## src/rtl/screensaver_pkg.sv

```systemverilog
// Shared constants, state encoding and palette helper for the logo bounce controller.
package screensaver_pkg;

    localparam int POS_W        = 10;
    localparam int STEP_W       = 4;
    localparam int COLOR_W      = 3;
    localparam int H_ACTIVE_DEF = 640;
    localparam int V_ACTIVE_DEF = 480;

    localparam logic [COLOR_W-1:0] COLOR_FIRST = 3'd1;
    localparam logic [COLOR_W-1:0] COLOR_LAST  = 3'd7;

    typedef enum logic [1:0] {
        ST_IDLE   = 2'd0,
        ST_STEP_X = 2'd1,
        ST_STEP_Y = 2'd2,
        ST_COMMIT = 2'd3
    } state_t;

    // Palette index 0 is black, so the tint cycles 1..7 and skips it.
    function automatic logic [COLOR_W-1:0] next_color(input logic [COLOR_W-1:0] c);
        return (c == COLOR_LAST) ? COLOR_FIRST : c + 1'b1;
    endfunction

endpackage

```

## src/rtl/logo_bounce_controller_axis_stepper.sv

```systemverilog
// One axis of motion: advance by step, clamp at 0 / limit and reflect.
module axis_stepper
    import screensaver_pkg::*;
(
    input  logic              en_i,
    input  logic [POS_W-1:0]  pos_i,
    input  logic              dir_i,
    input  logic [STEP_W-1:0] step_i,
    input  logic [POS_W-1:0]  limit_i,
    output logic [POS_W-1:0]  pos_o,
    output logic              dir_o,
    output logic              reflect_o
);

    logic [POS_W:0] pos_ext;
    logic [POS_W:0] step_ext;
    logic [POS_W:0] sum;

    // Widened by one bit so pos+step never wraps before the limit compare.
    always_comb begin
        pos_ext   = {1'b0, pos_i};
        step_ext  = {{(POS_W+1-STEP_W){1'b0}}, step_i};
        sum       = pos_ext + step_ext;
        pos_o     = pos_i;
        dir_o     = dir_i;
        reflect_o = 1'b0;
        if (en_i) begin
            if (dir_i) begin
                if (sum >= {1'b0, limit_i}) begin
                    pos_o     = limit_i;
                    dir_o     = 1'b0;
                    reflect_o = 1'b1;
                end else begin
                    pos_o = sum[POS_W-1:0];
                end
            end else begin
                if (pos_ext <= step_ext) begin
                    pos_o     = '0;
                    dir_o     = 1'b1;
                    reflect_o = 1'b1;
                end else begin
                    pos_o = pos_i - POS_W'(step_i);
                end
            end
        end
    end

endmodule

```

## src/rtl/logo_bounce_controller.sv

```systemverilog
// Per-frame logo motion: X step, Y step, then atomic commit of position/colour.
module logo_bounce_controller
    import screensaver_pkg::*;
#(
    parameter int H_ACTIVE = H_ACTIVE_DEF,
    parameter int V_ACTIVE = V_ACTIVE_DEF,
    parameter int LOGO_W   = 128,
    parameter int LOGO_H   = 64,
    parameter int X_INIT   = 0,
    parameter int Y_INIT   = 0
) (
    input  logic               clk_25_175,
    input  logic               rst,
    input  logic               frame_start,
    input  logic               pause,
    input  logic [2:0]         speed,
    output logic [POS_W-1:0]   logo_x,
    output logic [POS_W-1:0]   logo_y,
    output logic [COLOR_W-1:0] color_idx,
    output logic               bounce,
    output logic               corner,
    output logic               busy
);

    localparam logic [POS_W-1:0] X_MAX = POS_W'(H_ACTIVE - LOGO_W);
    localparam logic [POS_W-1:0] Y_MAX = POS_W'(V_ACTIVE - LOGO_H);
    localparam logic [POS_W-1:0] X_RST = POS_W'(X_INIT);
    localparam logic [POS_W-1:0] Y_RST = POS_W'(Y_INIT);

    state_t             state_q, state_d;
    logic [STEP_W-1:0]  step_q;
    logic [POS_W-1:0]   x_w_q, y_w_q;
    logic               refl_x_q, refl_y_q;
    logic               dir_x_q, dir_y_q;
    logic [POS_W-1:0]   logo_x_q, logo_y_q;
    logic [COLOR_W-1:0] color_q;
    logic               bounce_q, corner_q, busy_q;

    logic [POS_W-1:0]   nx_x, nx_y;
    logic               ndir_x, ndir_y, rfl_x, rfl_y;
    logic               start;

    assign start = frame_start && !pause;

    // Both steppers read the committed position; results land in working regs
    // so the pixel path keeps seeing the old frame until COMMIT.
    axis_stepper u_step_x (
        .en_i      (state_q == ST_STEP_X),
        .pos_i     (logo_x_q),
        .dir_i     (dir_x_q),
        .step_i    (step_q),
        .limit_i   (X_MAX),
        .pos_o     (nx_x),
        .dir_o     (ndir_x),
        .reflect_o (rfl_x)
    );

    axis_stepper u_step_y (
        .en_i      (state_q == ST_STEP_Y),
        .pos_i     (logo_y_q),
        .dir_i     (dir_y_q),
        .step_i    (step_q),
        .limit_i   (Y_MAX),
        .pos_o     (nx_y),
        .dir_o     (ndir_y),
        .reflect_o (rfl_y)
    );

    // Fixed four-state walk; frame_start outside IDLE is dropped, not queued.
    always_comb begin
        state_d = state_q;
        case (state_q)
            ST_IDLE:   if (start) state_d = ST_STEP_X;
            ST_STEP_X: state_d = ST_STEP_Y;
            ST_STEP_Y: state_d = ST_COMMIT;
            ST_COMMIT: state_d = ST_IDLE;
            default:   state_d = ST_IDLE;
        endcase
    end

    // Datapath and commit registers; reset wipes any in-flight update.
    always_ff @(posedge clk_25_175) begin
        if (rst) begin
            state_q  <= ST_IDLE;
            step_q   <= STEP_W'(1);
            x_w_q    <= X_RST;
            y_w_q    <= Y_RST;
            refl_x_q <= 1'b0;
            refl_y_q <= 1'b0;
            dir_x_q  <= 1'b1;
            dir_y_q  <= 1'b1;
            logo_x_q <= X_RST;
            logo_y_q <= Y_RST;
            color_q  <= COLOR_FIRST;
            bounce_q <= 1'b0;
            corner_q <= 1'b0;
            busy_q   <= 1'b0;
        end else begin
            state_q  <= state_d;
            bounce_q <= 1'b0;
            corner_q <= 1'b0;
            case (state_q)
                ST_IDLE: begin
                    if (start) begin
                        step_q   <= {1'b0, speed} + STEP_W'(1);
                        refl_x_q <= 1'b0;
                        refl_y_q <= 1'b0;
                        busy_q   <= 1'b1;
                    end
                end
                ST_STEP_X: begin
                    x_w_q    <= nx_x;
                    dir_x_q  <= ndir_x;
                    refl_x_q <= rfl_x;
                end
                ST_STEP_Y: begin
                    y_w_q    <= nx_y;
                    dir_y_q  <= ndir_y;
                    refl_y_q <= rfl_y;
                end
                ST_COMMIT: begin
                    logo_x_q <= x_w_q;
                    logo_y_q <= y_w_q;
                    bounce_q <= refl_x_q | refl_y_q;
                    corner_q <= refl_x_q & refl_y_q;
                    if (refl_x_q | refl_y_q) color_q <= next_color(color_q);
                    busy_q   <= 1'b0;
                end
                default: ;
            endcase
        end
    end

    assign logo_x    = logo_x_q;
    assign logo_y    = logo_y_q;
    assign color_idx = color_q;
    assign bounce    = bounce_q;
    assign corner    = corner_q;
    assign busy      = busy_q;

endmodule

```

## config.mk

```make
export PLATFORM = asap7
export DESIGN_NAME = logo_bounce_controller
export DESIGN_NICKNAME = d
export VERILOG_FILES = /design/src/rtl/screensaver_pkg.sv /design/src/rtl/logo_bounce_controller_axis_stepper.sv /design/src/rtl/logo_bounce_controller.sv
export SDC_FILE = /design/constraint.sdc
export NUM_CORES = 1
export LEC_CHECK = 0
export BUFFER_PORTS_ARGS = -buffer_cell BUFx4_ASAP7_75t_R
export CORE_AREA = 3 3 16.9 17.1
export CORNER = TC
export CTS_BUF_LIST = BUFx8_ASAP7_75t_R
export DETAILED_ROUTE_END_ITERATION = 16
export DIE_AREA = 0 0 19.9 20.1
export GPL_TIMING_DRIVEN = 0
export PLACE_DENSITY = 0.59
export SETUP_SLACK_MARGIN = 20.0
export SLEW_MARGIN = 20
export SYNTH_ARGS = -nofsm -noshare
export SYNTH_HDL_FRONTEND = slang
export SYNTH_HIERARCHICAL = 1
export SYNTH_MINIMUM_KEEP_SIZE = 0
export SYNTH_SLANG_ARGS = --single-unit
```

## constraint.sdc

```tcl
# times in ps, capacitances in fF
create_clock -name clk_25_175 -period 638 [get_ports clk_25_175]
set_clock_uncertainty 20 [all_clocks]
set_input_delay 127.6 -clock clk_25_175 [delete_from_list [all_inputs] [get_ports clk_25_175]]
set_output_delay 127.6 -clock clk_25_175 [all_outputs]
set_load 2 [all_outputs]
```

==> results.sh, run 1 <==
export IMPL_status="complete, no violations"
export IMPL_clk_latency_ps=51
export IMPL_grt_max_degree=18
export IMPL_grt_setup_unrepaired="no"
export IMPL_cts_tree="built"
export IMPL_cts_htree_levels=2
export IMPL_wl_per_cell_um=1.97
export IMPL_fmax_mhz=1660
export IMPL_first_global_vias=5173
export IMPL_portBuffers=31
export IMPL_syn_cell_area_sq_um=76.1
export IMPL_synth_most_common_cell="INVx1"
export IMPL_drc=0
export IMPL_n_antenna_cell=0
export IMPL_grt_usage=0.0495
export IMPL_required_ps=665
export IMPL_finalNonFillerCells=856
export IMPL_post_place_ws_ps=13.0
export IMPL_period_needed_ps=601
export IMPL_ys_seq_area_frac=0.215
export IMPL_hpwl_mm=1.36
export IMPL_slew_headroom=0.690
export IMPL_grt_use_m2=0.131
export IMPL_firstDrtPassIters=4
export IMPL_yosysTopAreaCell="DFFHQNx1"
export IMPL_grt_use_m4=0.00735
export IMPL_postLayoutSetupSlackWorst_ps=36.5
export IMPL_cp_start_kind="flip-flop"
export IMPL_timing_final_crit_share=0.943
export IMPL_finalWirelength_mm=1.69
export IMPL_grt_overflow_total=0
export IMPL_die_w_um=19.9
export IMPL_cp_data_arrival_time_ps=628
export IMPL_path_max_fanout=8
export IMPL_worstMarginPinSlew_ps=99.3
export IMPL_postPlaceCellArea_sq_um=85.1
export IMPL_yosysWarnings=34
export IMPL_initial_utilization=0.400
export IMPL_min_path_type="reg2reg"
export IMPL_ioPinCount=33
export IMPL_via_per_inst=6.83
export IMPL_synth_commonest_cells="102 x INVx1, 58 x OA211x2, 56 x DFFHQNx1"
export IMPL_endpoint_kind="flip-flop"
export IMPL_routabilityCongestion=0.556
export IMPL_core_sq_um=190
export IMPL_synth_area_leaders="DFFHQNx1 21%, OA211x2 8.9%, INVx1 5.9%"
export IMPL_final_cell_area_sq_um=86.3
export IMPL_power_density_nw_per_um2=2900
export IMPL_cts_hold_buffers_added=0
export IMPL_fin_nets=766
export IMPL_final_antenna_net_count=0
export IMPL_use_m3=0.0922
export IMPL_synth_avg_cell_area_sq_um=0.117
export IMPL_drv_slew=0
export IMPL_die_area_sq_um=400
export IMPL_vias=5845
export IMPL_fin_setup_tns_ps=0
export IMPL_clk_root_buffer_cell="BUFx8"
export IMPL_clock_path_buffers=2
export IMPL_critPathKind="reg2reg"
export IMPL_rows=51
export IMPL_path_clk_slew_ps=21
export IMPL_numCtsBuffers=5
export IMPL_drive_gt1_frac=0.379
export IMPL_grt_pass1_wl_mm=2.66
export IMPL_maxCapViolations=0
export IMPL_yosysTopAreaCellShare=0.215
export IMPL_synth_cells=649
export IMPL_async_flop_share=0
export IMPL_synth_ff_type="DFFHQNx1"
export IMPL_die_h_um=20.1
export IMPL_setup_viol=0
export IMPL_yosysUniqueCellTypes=53
export IMPL_busiest_layer="M2"
export IMPL_area_growth_pct=13.4
export IMPL_drt_initial_drc_count=174
export IMPL_clkSinkCount=56
export IMPL_leakage_nw=89.8
export IMPL_ir_drop_uv=1730
export IMPL_hold_viol=0
export IMPL_synth_seq_cells=56
export IMPL_dp_cells=848
export IMPL_fillerInstances=1007
==> layout make-up <==
type / instances / area (sq um) / share of cell area
multi-input cells: 448 / 50.8 / 0.589
flip-flops and latches: 56 / 16.3 / 0.189
inverters: 104 / 4.61 / 0.0534
plain buffers: 39 / 4.32 / 0.0500
repair buffers: 31 / 3.16 / 0.0367
well taps: 102 / 2.97 / 0.0345
tie cells: 68 / 2.97 / 0.0345
clock buffers: 5 / 0.875 / 0.0101
clock inverters: 3 / 0.233 / 0.00270
==> placed cells by master, fill, tap and decap left out, types with 10 or more instances in the layout <==
cell type / instances
BUFx2: 13
OA21x2: 26
OR3x1: 35
NAND2x1: 41
OR2x2: 19
TIEHIx1: 13
NOR2x1: 18
OA211x2: 58
XNOR2x2: 18
AND2x2: 31
AO21x1: 46
INVx1: 101
AND3x1: 26
AO221x1: 10
BUFx4: 32
XOR2x2: 11
DFFHQNx1: 56
TIELOx1: 55
OAI21x1: 11
==> worst paths after layout <==
path,to,start,slack [ps],cells past startpoint
setup / recovery,y_w_q[6],logo_y[0],37,17
hold / removal,step_q[1],step_q[1],44,1
setup reg to reg,y_w_q[6],logo_y[0],37,17
hold reg to reg,step_q[1],step_q[1],44,1
==> metal layers <==
metal  vias up  wire length (um)
M2        3210               802
M5           0                19
M6           0                 0
M7           -                 0
M3         238               763
M1        2377                 -
M4          20               103
==> repair_timing <==
| item | 4_1_cts | 5_1_grt |
|---|---|---|
| setup endpoints to repair | 6 | 0 |
| gates resized for setup | 2 | 0 |
| setup buffers | 0 | 0 |
==> metrics by stage <==
stage	hold WS, ps	total power, mW	utilization
after floorplan	36.3	0.179	-
after global placement	38.2	0.189	0.447
after detailed placement	40.4	0.189	0.447
after CTS	43.5	0.250	0.453
after global routing	49.5	0.258	0.453
final	43.7	0.250	0.453
==> registers in the layout, indices dropped and copies added, names as in the netlist <==
signal / count
logo_x: 10
color_idx: 3
step_q: 4
y_w_q: 10
x_w_q: 10
refl_y_q: 1
bounce: 1
refl_x_q: 1
corner: 1
dir_y_q: 1
logo_y: 10
dir_x_q: 1
state_q: 2
busy: 1
==> power by group <==
group | internal, mW | switching (mW)
clock | 0.0290 | 0.0354
sequential | 0.110 | 0.00207
combinational | 0.0344 | 0.0387
==> critical path: stages, from the launching register on <==
cell and delay, ps:
DFFHQNx1 50, INVx1 21, BUFx4f 28, AND2x2 23
FAx1 16, INVx1 26, AO221x1 35, BUFx6f 23
AND4x1 47, XNOR2x2 44, XNOR2x2 29, AND4x1 39
NOR2x1 23, OR3x1 32, OA211x2 38, AO221x1 32
OR3x1 29, OA211x2 35
==> cell families (layout without fill, tap and decap cells) <==
| kind of cell | Yosys count | count (layout) | share of synthesized area |
|---|---|---|---|
| XOR/XNOR | 32 | 32 | 0.0680 |
| buffers and inverters | 143 | 182 | 0.117 |
| adder cells (fa/ha/maj) | 14 | 14 | 0.0303 |
| other | 2 | 68 | 0.00115 |
| flip-flops | 56 | 56 | 0.215 |
| AND/OR/NAND/NOR | 193 | 193 | 0.233 |
| AO/OA/AOI/OAI | 209 | 209 | 0.336 |
Power figures use the tool's default switching activity.
==> run 2, diff against run 1 <==
--- a/config.mk
+++ b/config.mk
@@ -13,6 +13,7 @@
 export DIE_AREA = 0 0 19.9 20.1
 export GPL_TIMING_DRIVEN = 0
 export PLACE_DENSITY = 0.59
+export REMOVE_ABC_BUFFERS = 1
 export SETUP_SLACK_MARGIN = 20.0
 export SLEW_MARGIN = 20
 export SYNTH_ARGS = -nofsm -noshare
==> run 2 against run 1 <==
Against the previous run: global-route usage decreased by 0.44 points; register-to-register slack improved by 4 ps; hold slack gained 6.0 ps; critical path depth shrank 2; clock-buffer cell count increased by 1; cell area shrank 4.7%; non-clock buffer count is 38 lower; clock power grew 4.8%; sequential power is essentially flat; core utilization is 2.1 points lower.
==> results.sh, run 2 (same netlist as run 1, synthesis figures left out) <==
export IMPL_firstDrtPassIters=4
export IMPL_rows=51
export IMPL_worstRegToRegCells=15
export IMPL_path_delay_family="simple AND/OR/NAND/NOR gates"
export IMPL_wl_per_cell_um=1.85
export IMPL_multiInputGateArea_sq_um=50.8
export IMPL_drive_gt1_frac=0.349
export IMPL_clock_path_buffers=2
export IMPL_timing_final_crit_share=0.936
export IMPL_required_ps=664
export IMPL_hpwl_mm=1.15
export IMPL_cp_num_buf_inv=2
export IMPL_r2r_start="step_q[0]"
export IMPL_rr_endpoint="y_w_q[2]"
export IMPL_cts_setup_buffers=0
export IMPL_die_h_um=20.1
export IMPL_first_global_vias=5158
export IMPL_period_needed_ps=597
export IMPL_core_sq_um=190
export IMPL_dp_cells=810
export IMPL_status="complete, no violations"
export IMPL_crit_chain="INVx3 -> AND2x2 -> FAx1 -> INVx1 -> AO221x2 -> AND4x1 -> XNOR2x2 -> XNOR2x2 -> AND4x1 -> NOR2x1 -> OR2x6 -> OA211x2 -> AO221x2 -> OR3x1 -> OA211x2"
export IMPL_leakage_nw=80.6
export IMPL_grt_usage=0.0451
export IMPL_hold_slack_ps=49.7
export IMPL_cts_hold_buffers_added=0
export IMPL_busiest_layer="M3"
export IMPL_routabilityCongestion=0.519
export IMPL_final_cell_mix="100 x INVx1, 58 x OA211x2, 56 x DFFHQNx1"
export IMPL_cp_data_arrival_time_ps=623
export IMPL_clkSinkCount=56
export IMPL_use_m3=0.0985
export IMPL_power_density_nw_per_um2=3030
export IMPL_seqCellArea_sq_um=16.3
export IMPL_critPathKind="reg2reg"
export IMPL_initial_utilization=0.400
export IMPL_die_w_um=19.9
export IMPL_portBuffers=32
export IMPL_n_antenna_cell=0
export IMPL_finalWirelength_mm=1.52
export IMPL_cp_start_kind="flip-flop"
export IMPL_area_growth_pct=7.99
export IMPL_setup_viol=0
export IMPL_clk_root_buffer_cell="BUFx8"
export IMPL_grt_max_degree=50
export IMPL_post_route_util=0.432
export IMPL_die_area_sq_um=400
export IMPL_reg2reg_slack_ps=41
export IMPL_hold_viol=0
export IMPL_fillerInstances=1015
export IMPL_min_to="step_q[1]"
export IMPL_fmax_mhz=1670
export IMPL_drc=0
export IMPL_final_common_cell="INVx1"
export IMPL_ir_drop_uv=1140
export IMPL_finalNonFillerCells=818
export IMPL_cts_tree="built"
export IMPL_vias=5551
export IMPL_max_stage_delay_ps=58
export IMPL_grt_setup_unrepaired="no"
export IMPL_ioPinCount=33
export IMPL_grt_overflow_total=0
export IMPL_min_from="step_q[1]"
export IMPL_numCtsBuffers=5
export IMPL_path_clk_slew_ps=20
export IMPL_maxCapViolations=0
export IMPL_path_max_fanout=12
export IMPL_final_antenna_net_count=0
export IMPL_worstMarginPinSlew_ps=183
export IMPL_min_path_type="reg2reg"
export IMPL_grt_use_m2=0.0962
export IMPL_grt_use_m4=0.0102
export IMPL_slew_headroom=0.430
export IMPL_min_delay_path_depth=1
export IMPL_fin_nets=728
export IMPL_endpoint_kind="flip-flop"
export IMPL_cts_htree_levels=2
export IMPL_clk_latency_ps=51
export IMPL_drt_initial_drc_count=166
export IMPL_drv_slew=0
export IMPL_critPathSlowestCell="DFFHQNx1"
export IMPL_via_per_inst=6.79
export IMPL_grt_pass1_wl_mm=2.46
export IMPL_postPlaceCellArea_sq_um=80.9
export IMPL_final_cell_area_sq_um=82.2
[run 2: cell types whose count changed in the layout (fill, tap and decap cells not counted), moves of 2 or more]
cell,before,now
BUFx12f,2,0
BUFx2,13,0
BUFx3,7,0
BUFx4f,6,0
BUFx6f,9,0
INVx3,0,2
[run 2: timing repair]
action,CTS,global route
gates resized for setup,2,4
pin swaps,0,1
setup endpoints to repair,8,8
[run 2: final cells by class]
cell class	count	share of cell area
multi-input combinational	448	0.618
inverter	104	0.0566
clock buffer	6	0.0128
clock inverter	2	0.00160
tie	68	0.0362
tap	102	0.0362
sequential	56	0.199
timing repair buffer	32	0.0397
[run 2: stage by stage]
| step | setup TNS, ps | power (mW) | setup slack (ps) |
|---|---|---|---|
| after global placement | -1.03 | 0.184 | -1.03 |
| after detailed placement | -11.8 | 0.185 | -5.28 |
| after CTS | 0 | 0.250 | 22.6 |
| after global routing | 0 | 0.257 | 22.0 |
| after floorplan | 0 | 0.175 | 45.8 |
| final | 0 | 0.249 | 40.8 |
[run 2: metal layers]
| metal | share of wire | routed length [um] |
|---|---|---|
| M2 | 0.40 | 603 |
| M3 | 0.53 | 797 |
| M4 | 0.053 | 80 |
| M5 | 0.024 | 37 |
| M6 | 0 | 0 |
| M7 | 0 | 0 |
[run 2: how the worst max path moves through the flow]
stage	start	end	slack (ps)	depth (start not counted)
2_1_floorplan	step_q[1]	y_w_q[2]	46	14
3_3_place_gp	step_q[1]	y_w_q[2]	-1	14
3_5_place_dp	step_q[1]	y_w_q[2]	-5	14
4_1_cts	step_q[0]	y_w_q[2]	23	15
5_1_grt	step_q[0]	y_w_q[2]	22	15
6_report	step_q[0]	y_w_q[2]	41	15
[run 2: worst reg2reg max path: cells and delay by family, from the launching register on]
| family | cells | stage delay [ps] |
|---|---|---|
| buf+inv | 2 | 54 |
| compound gates | 4 | 153 |
| fa+ha+maj | 1 | 17 |
| simple gates | 6 | 214 |
| xor+xnor | 2 | 76 |
| flops | 1 | 58 |
[run 2: power breakdown]
group / internal, mW / switching (mW) / total (mW)
Combinational: 0.0313 / 0.0357 / 0.0671
Sequential: 0.110 / 0.00364 / 0.114
Clock: 0.0332 / 0.0343 / 0.0675
Total: 0.175 / 0.0737 / 0.249
==> run 3, diff against run 2 <==
--- a/config.mk
+++ b/config.mk
@@ -6,13 +6,16 @@
 export NUM_CORES = 1
 export LEC_CHECK = 0
 export BUFFER_PORTS_ARGS = -buffer_cell BUFx4_ASAP7_75t_R
+export CELL_PAD_IN_SITES_DETAIL_PLACEMENT = 0
+export CELL_PAD_IN_SITES_GLOBAL_PLACEMENT = 1
 export CORE_AREA = 3 3 16.9 17.1
 export CORNER = TC
 export CTS_BUF_LIST = BUFx8_ASAP7_75t_R
 export DETAILED_ROUTE_END_ITERATION = 16
 export DIE_AREA = 0 0 19.9 20.1
 export GPL_TIMING_DRIVEN = 0
-export PLACE_DENSITY = 0.59
+export MAX_ROUTING_LAYER = M5
+export PLACE_DENSITY = 0.71
 export REMOVE_ABC_BUFFERS = 1
 export SETUP_SLACK_MARGIN = 20.0
 export SLEW_MARGIN = 20
==> run 3 against run 2 <==
Against the previous run: clock-buffer cell count is 1 higher; die area unchanged; cell area is 0.12% higher; clock power up 5.2%; first-iteration DRC count fell by 16%; largest power group unchanged; highest routed layer unchanged.
==> results.sh, run 3 (same netlist as run 1, synthesis figures left out) <==
export IMPL_status="complete, no violations"
export IMPL_initial_utilization=0.400
export IMPL_period_needed_ps=599
export IMPL_path_max_fanout=12
export IMPL_numCtsBuffers=5
export IMPL_portBuffers=32
export IMPL_wl_per_cell_um=1.84
export IMPL_critPathKind="reg2reg"
export IMPL_clkSinkCount=56
export IMPL_path_clk_slew_ps=20
export IMPL_min_from="step_q[1]"
export IMPL_ioPinCount=33
export IMPL_m2_length_um=605
export IMPL_grt_overflow_total=0
export IMPL_grt_setup_unrepaired="no"
export IMPL_setup_viol=0
export IMPL_cts_hold_buffers_added=0
export IMPL_routabilityCongestion=0.568
export IMPL_clk_latency_ps=51
export IMPL_drv_slew=0
export IMPL_n_antenna_cell=0
export IMPL_ir_drop_uv=976
export IMPL_maxCapViolations=0
export IMPL_fin_nets=728
export IMPL_die_h_um=20.1
export IMPL_final_cell_mix="100 x INVx1, 58 x OA211x2, 56 x DFFHQNx1"
export IMPL_firstDrtPassIters=4
export IMPL_die_area_sq_um=400
export IMPL_hold_viol=0
export IMPL_drc=0
export IMPL_routed_wl_m4_um=74
export IMPL_core_sq_um=190
export IMPL_power_density_nw_per_um2=3060
export IMPL_hpwl_mm=1.16
export IMPL_cts_htree_levels=2
export IMPL_rows=51
export IMPL_cts_resized=2
export IMPL_worstMarginPinSlew_ps=178
export IMPL_final_common_cell="INVx1"
export IMPL_fmax_mhz=1670
export IMPL_clock_path_buffers=2
export IMPL_drt_initial_drc_count=140
export IMPL_grt_usage=0.0588
export IMPL_required_ps=664
export IMPL_grt_pass1_wl_mm=2.44
export IMPL_grt_max_degree=50
export IMPL_wl_m3_um=783
export IMPL_postLayoutSetupSlackWorst_ps=39.1
export IMPL_timing_final_crit_share=0.939
export IMPL_r2r_start="step_q[0]"
export IMPL_post_place_ws_ps=-7.03
export IMPL_finalWirelength_mm=1.51
export IMPL_min_path_type="reg2reg"
export IMPL_cp_data_arrival_time_ps=625
export IMPL_fin_setup_tns_ps=0
export IMPL_postPlaceCellArea_sq_um=80.9
export IMPL_vias=5454
export IMPL_slew_headroom=0.442
export IMPL_first_global_vias=5166
export IMPL_final_antenna_net_count=0
export IMPL_endpoint_kind="flip-flop"
export IMPL_startpoint="step_q[0]"
export IMPL_cts_setup_buffers=0
export IMPL_cp_start_kind="flip-flop"
export IMPL_clk_root_buffer_cell="BUFx8"
export IMPL_drive_gt1_frac=0.349
export IMPL_final_cell_area_sq_um=82.3
export IMPL_area_growth_pct=8.12
export IMPL_die_w_um=19.9
export IMPL_cts_tree="built"
export IMPL_via_per_inst=6.67
export IMPL_leakage_nw=80.8
-- run 3: metal layers --
layer / global-route usage / vias to the layer above / part of all wire
M3: 0.0988 / 142 / 0.52
M4: 0.0115 / 23 / 0.049
M6: - / 0 / 0
M7: - / - / 0
M5: 0.0131 / 0 / 0.029
M2: 0.0934 / 2987 / 0.40
M1: - / 2302 / -
-- run 3: power breakdown --
part           switching [mW]  total, mW  internal [mW]
clock network          0.0331     0.0710         0.0379
registers             0.00362      0.114          0.111
logic                  0.0355     0.0669         0.0313
-- run 3: cell type report --
cell class	instances	area [sq um]
clock buffers	7	1.22
inverters	104	4.64
flip-flops and latches	56	16.3
fillers	1036	108
clock inverters	1	0.0729
tie cells	68	2.97
repair buffers	32	3.27
multi-input cells	448	50.8
well taps	102	2.97
-- run 3: worst paths after layout --
check	end	slack [ps]	depth (start not counted)
setup / recovery	y_w_q[2]	39	15
hold / removal	step_q[1]	49	1
setup reg to reg	y_w_q[2]	39	15
hold reg to reg	step_q[1]	49	1
-- run 3: worst max-delay path, cell delays in order, from the launching register on --
cell	delay (ps)
DFFHQNx1	58
INVx3	28
AND2x2	31
FAx1	17
INVx1	26
AO221x2	50
AND4x1	49
XNOR2x2	45
XNOR2x2	30
AND4x1	40
NOR2x1	24
OR2x6	38
OA211x2	35
AO221x2	34
OR3x1	26
OA211x2	36
-- run 3: metrics by stage --
| stage | util | power (mW) | hold slack, ps | std cells |
|---|---|---|---|---|
| floorplan | - | 0.175 | 35.8 | 676 |
| global placement | 0.425 | 0.184 | 45.0 | 810 |
| detailed placement | 0.425 | 0.185 | 44.8 | 810 |
| CTS | 0.432 | 0.253 | 48.6 | 818 |
| global route | 0.432 | 0.260 | 53.2 | 818 |
| finish | 0.432 | 0.252 | 48.6 | 818 |
